**src/rtl/counter_compare_unit.sv**
```systemverilog
// PWM / compare / wrap tracker driven by an external up/down counter; all outputs but cmp_ready are registered (1 cycle).
// Compare writes land in a one-deep shadow slot (cmp_ready = slot empty) and take effect only at counter wrap.
module counter_compare_unit #(
  parameter int WIDTH = 3
) (
  input  logic             clock,
  input  logic             resetn,
  input  logic [WIDTH-1:0] count_in,
  input  logic             count_up,
  input  logic [WIDTH-1:0] cmp_data,
  input  logic             cmp_valid,
  output logic             cmp_ready,
  output logic             pwm_out,
  output logic             match_pulse,
  output logic             wrap_pulse,
  output logic [7:0]       wrap_count
);

  localparam logic [WIDTH-1:0] ALL_ONES = '1;
  localparam logic [WIDTH-1:0] ZERO     = '0;

  logic [WIDTH-1:0] prev_count;
  logic             prev_valid;
  logic [WIDTH-1:0] active_cmp;
  logic [WIDTH-1:0] shadow_cmp;
  logic             shadow_full;
  logic             wrap;
  logic             transfer;

  // prev_valid masks the bogus edge from the counter's reset value.
  always_comb begin
    wrap = 1'b0;
    if (prev_valid) begin
      if (count_up) wrap = (prev_count == ALL_ONES) && (count_in == ZERO);
      else          wrap = (prev_count == ZERO) && (count_in == ALL_ONES);
    end
  end

  assign cmp_ready = ~shadow_full;
  assign transfer  = cmp_valid & ~shadow_full;

  always_ff @(posedge clock or negedge resetn) begin
    if (!resetn) begin
      prev_count  <= '0;
      prev_valid  <= 1'b0;
      active_cmp  <= '0;
      shadow_cmp  <= '0;
      shadow_full <= 1'b0;
      pwm_out     <= 1'b0;
      match_pulse <= 1'b0;
      wrap_pulse  <= 1'b0;
      wrap_count  <= 8'd0;
    end else begin
      prev_count <= count_in;
      prev_valid <= 1'b1;

      // Transfer needs an empty slot and promotion a full one, so they never collide.
      if (transfer) begin
        shadow_cmp  <= cmp_data;
        shadow_full <= 1'b1;
      end else if (wrap && shadow_full) begin
        active_cmp  <= shadow_cmp;
        shadow_full <= 1'b0;
      end

      match_pulse <= (count_in == active_cmp);
      pwm_out     <= (count_in < active_cmp);
      wrap_pulse  <= wrap;
      if (wrap && (wrap_count != 8'hFF)) wrap_count <= wrap_count + 8'd1;
    end
  end

endmodule

```
**config.mk**
```make
export PLATFORM = asap7
export DESIGN_NAME = counter_compare_unit
export DESIGN_NICKNAME = d
export VERILOG_FILES = /design/src/rtl/counter_compare_unit.sv
export SDC_FILE = /design/constraint.sdc
export NUM_CORES = 1
export LEC_CHECK = 0
export BUFFER_PORTS_ARGS = -buffer_cell BUFx2_ASAP7_75t_R
export CORE_MARGIN = 1
export CORE_UTILIZATION = 40
export CORNER = TC
export DETAILED_ROUTE_END_ITERATION = 10
export HOLD_SLACK_MARGIN = 12.0
export SYNTH_ARGS = -nofsm -noshare
export SYNTH_HDL_FRONTEND = slang
export SYNTH_SLANG_ARGS = --single-unit
```
**constraint.sdc**
```tcl
# times in ps, capacitances in fF
create_clock -name clock -period 303 [get_ports clock]
set_input_delay 30.3 -clock clock [delete_from_list [all_inputs] [get_ports clock]]
set_output_delay 30.3 -clock clock [all_outputs]
set_load 2 [all_outputs]
```
Yosys cells after proc, flatten, opt, wreduce, memory -nomap -nowiden
Index checks and enable logic that the tools add are counted.

Output and inout bits: 12. Register bits after elaboration: 22. Logic and storage cells: 30.

Eq/ne operators: 4. Mux-type cells: 4. $add $sub $neg: 1. $lt $le $gt $ge: 1. Reduce and logical (&&, ||, !) cells: 8. Bitwise logic cells: 3.

Operator list (count): $add 8x1->8 const B (1); $ne 8x8->1 const B (1); $eq 3x3->1 const B (2); $logic_not 3->1 (2); $logic_and 1x1->1 (4); $mux 1 (4); $eq 3x3->1 (1); $lt 3x3->1 (1); $not 1->1 (2); $reduce_and 2->1 (1); $reduce_bool 2->1 (1); $and 1x1->1 (1).

Depth between registers and ports, before layout
Word-level depth: 7. Gate-level depth with buffers: 6.

Worst setup path after synthesis
No wires, ideal clock.

Kind: register to register. From: register wrap_count[0]. To: register wrap_count[0]. Path buffers: 0. Stages on the path, launching flop included: 6. Period minus slack after synthesis: 256.6 ps. Arrival time: 237.6 ps. Path slack: 46.4 ps. Cells stage by stage: DFFASRHQNx1 > OR4x1 > NOR2x1 > AND3x1 > NOR2x1 > XNOR2x2.

Word-level cells in the longest chain between the ends: 2. Elaborated cells on any way between the ends: 3.

RTL lines: start, declared (RTL line 16) `output logic [7:0] wrap_count`; start signal, assigned (RTL line 69) `if (wrap && (wrap_count != 8'hFF)) wrap_count <= wrap_count + 8'd1;`; parallel branches: the longest is 2 deep, another holds $add 8x1->8.

Several ways; the timed one is not identified. A chain may end at the register's enable or synchronous reset.

Worst setup path in the final report
From: register wrap_count[2]. To: register wrap_count[0].

Word-level cells in the longest chain between the ends: 2.

RTL lines (RTL line): $ne 8x8->1 (69); $logic_and 1x1->1 (69).

Every way passes these cells.

==> results.toml <==
[status]
status = "finished clean"

[worst_setup_path]
crit_path_end_kind = "flop"
cp-start-kind = "flop"
reg2reg_from = "wrap_count[2]"
crit_top_cell = "NOR2x1"
r2r-end = "wrap_count[0]"
r2r_cells = 5
crit_chain = "OR4x1 > NOR2x1 > AND3x1 > NOR2x1 > XNOR2x2"
crit_fanout = 4
worstPathRequired_ps = 339
cp.arrival_ps = 303
crit_start = "wrap_count[2]"
reg2reg_slack_ps = 36
max_stage_delay_ps = 79
criticalPathCategory = "flop to flop"
cp_slowest_cell = "DFFASRHQNx1"

[routing]
drc_errors = 0
via_per_inst = 5.02
drt.antenna.violating_nets = 0
drt_iter0_drc = 15
first_pass_iters = 2
wire_per_inst_microns = 1.15
drt_wl_total_microns = 225
dr_total_vias = 983

[synthesis]
synth_seq_cells = 22
synth_most_common_cell = "DFFASRHQNx1"
synthCells = 94
synthTopCellsByArea = "DFFASRHQNx1 56%, OA21x2 5.5%, INVx1 5.0%"
synth_area_sq_um = 14.9
async_flop_share_pct = 100
synth_cell_type_count = 24
dominantRegCellSynth = "DFFASRHQNx1"
synth_top_area_share_pct = 56.0
synth-seq-area-share_pct = 56.0
yosysWarnings = 1
avgSynthCellArea_sq_um = 0.158
yosysTopAreaCell = "DFFASRHQNx1"
synth_common_cells = "22 x DFFASRHQNx1, 17 x INVx1, 8 x OA21x2, 7 x NOR2x1, 6 x AOI21x1"

[run]
max-cap-violations = 0

[sta]
slew_headroom_pct = 70.9
setup_violations = 0
hold_viol = 0
fin_hold_ws_ps = 15.6
post-route-min-period_ps = 267
fin_skew_ps = 4.46
finalSetupTns_ps = 0
fmax_mhz = 3750
period_share_pct = 88.1
tightest_slew_ps = 93.1
slew_violations = 0
rsz0062_at_grt = "no"

[clock_tree]
cts_buffer_depth = 2
clkLatencyLatePin_ps = 48
cts.clk_slew.worst_paths_ps = 37
clock-root-buffer = "BUFx2"
cts_tree = "done"
cts_max_level = 1
cts_sinks = 22
cts_inserted_buffers = 3
cts_resized = 0

[global_route]
grt_usage_pct = 4.81
grt_pass1_vias = 993
grt_overflow_total = 0
grt_first_pass_wirelength_microns = 404
grt_max_degree = 23

[placement]
io_buffers = 21
dpl_cell_area_sq_um = 18.6
dp_hpwl_microns = 173
routabilityCongestion = 0.466

[cells_and_area]
drive_above_1_share_pct = 36.2
diodes = 0
final_core_util_pct = 55.1
fin_area_sq_um = 19.8
nNetsFinal = 163
syn2layout_area_growth_pct = 33.0

[floorplan]
fp.dieArea_sq_um = 65.6
ioPinCount = 22
initial_core_util_pct = 41.4
die_w_microns = 8.10
core-area_sq_um = 35.9
placementRows = 22
die_y_microns = 8.10

[pwr]
combinationalPowerShare_pct = 29.7
p_sw_uw = 69.8
p_sw_share_pct = 31.8
powerDensity_nw_per_um2 = 11100
ir_drop_uv = 2800
seq_power_share_pct = 49.2
power.share.clock_pct = 21.1
leakage_nw = 13.6
p_int_uw = 150

[min_path]
hold_path_end = "shadow_full"
hold_start = "cmp_valid"
hold_depth = 3
hold_path.class = "input pin to flop"
power groups by stage:
stage,Clock [mW],Sequential (mW),Combinational (mW)
after detailed placement,0,0.111,0.0632
after global placement,0,0.111,0.0626
final,0.0464,0.108,0.0652
after floorplan,0,0.111,0.0453
after CTS,0.0485,0.108,0.0658
after global routing,0.0501,0.109,0.0692
stage by stage:
stage          std cells  power, mW  setup slack (ps)
2_1_floorplan        116      0.156              46.4
3_3_place_gp         181      0.173              45.8
3_5_place_dp         181      0.174              41.4
4_1_cts              196      0.222              37.3
5_1_grt              196      0.229              27.6
6_report             196      0.220              36.0
logic make-up (layout without fill, tap and decap cells):
kind of cell    after synthesis  count (layout)  share of synthesized area [%]
flops                        22              22                           56.0
compound gates               18              18                           13.3
other cells                   1              23                          0.294
buf+inv                      19              55                           6.37
xor+xnor                      4               4                           4.41
fa+ha+maj                     2               2                           1.76
simple gates                 28              28                           17.8
critical path: cells and delay by family (launching register included):
kind	cells	cell delay, ps
flops	1	79
simple gates	4	140
xor+xnor	1	36
layout make-up:
cell class | count | area (sq um)
fillers | 216 | 16.1
flip-flops and latches | 22 | 8.34
multi-input cells | 52 | 5.55
repair buffers | 33 | 2.42
well taps | 44 | 1.28
tie cells | 23 | 1.01
inverters | 18 | 0.802
clock buffers | 4 | 0.394
cells in the final DEF (no fill, tap or decap):
cell type    synthesis  routed
TIEHIx1              1      23
OR4x1                2       2
BUFx3                0       1
XOR2x2               2       2
AND2x2               1       1
XNOR2x1              1       1
NOR2x2               1       1
BUFx8                0       1
AND5x1               3       3
AOI22x1              1       1
AND4x1               2       2
OAI21x1              2       2
AND3x1               1       1
AOI21x1              6       6
DFFASRHQNx1         22      22
NOR2x1               7       7
OA21x2               8       8
AO21x1               1       1
XNOR2x2              1       1
NAND2x1              5       5
BUFx2                0      35
INVx1               17      17
INVx2                1       1
OR2x2                2       2
OR3x1                4       4
MAJx2                2       2
layer usage:
metal  wire (microns)  track usage [%]  up-vias
M7                  0                0        -
M6                  0                0        0
M5                 15             2.75        0
M4                 12             1.62       18
M3                110             9.99       36
M2                 87             9.26      534
M1                  -                -      395
how the worst max path moves through the flow:
stage / cells past startpoint / endpoint / slack [ps]
final: 5 / wrap_count[0] / 36
after global routing: 5 / wrap_count[0] / 28
after CTS: 5 / wrap_count[0] / 37
after detailed placement: 5 / wrap_count[0] / 41
after global placement: 5 / wrap_count[0] / 46
after floorplan: 5 / wrap_count[0] / 46
flip-flops by register name (all words and copies together) (netlist names):
| name | flops |
|---|---|
| pwm_out | 1 |
| wrap_pulse | 1 |
| prev_count | 3 |
| match_pulse | 1 |
| prev_valid | 1 |
| shadow_cmp | 3 |
| wrap_count | 8 |
| shadow_full | 1 |
| active_cmp | 3 |
timing repair:
action,in CTS,in global routing
hold buffers,11,0
hold endpoints to repair,30,0
setup endpoints to repair,0,0
setup buffers,0,0
Power figures use the tool's default switching activity.
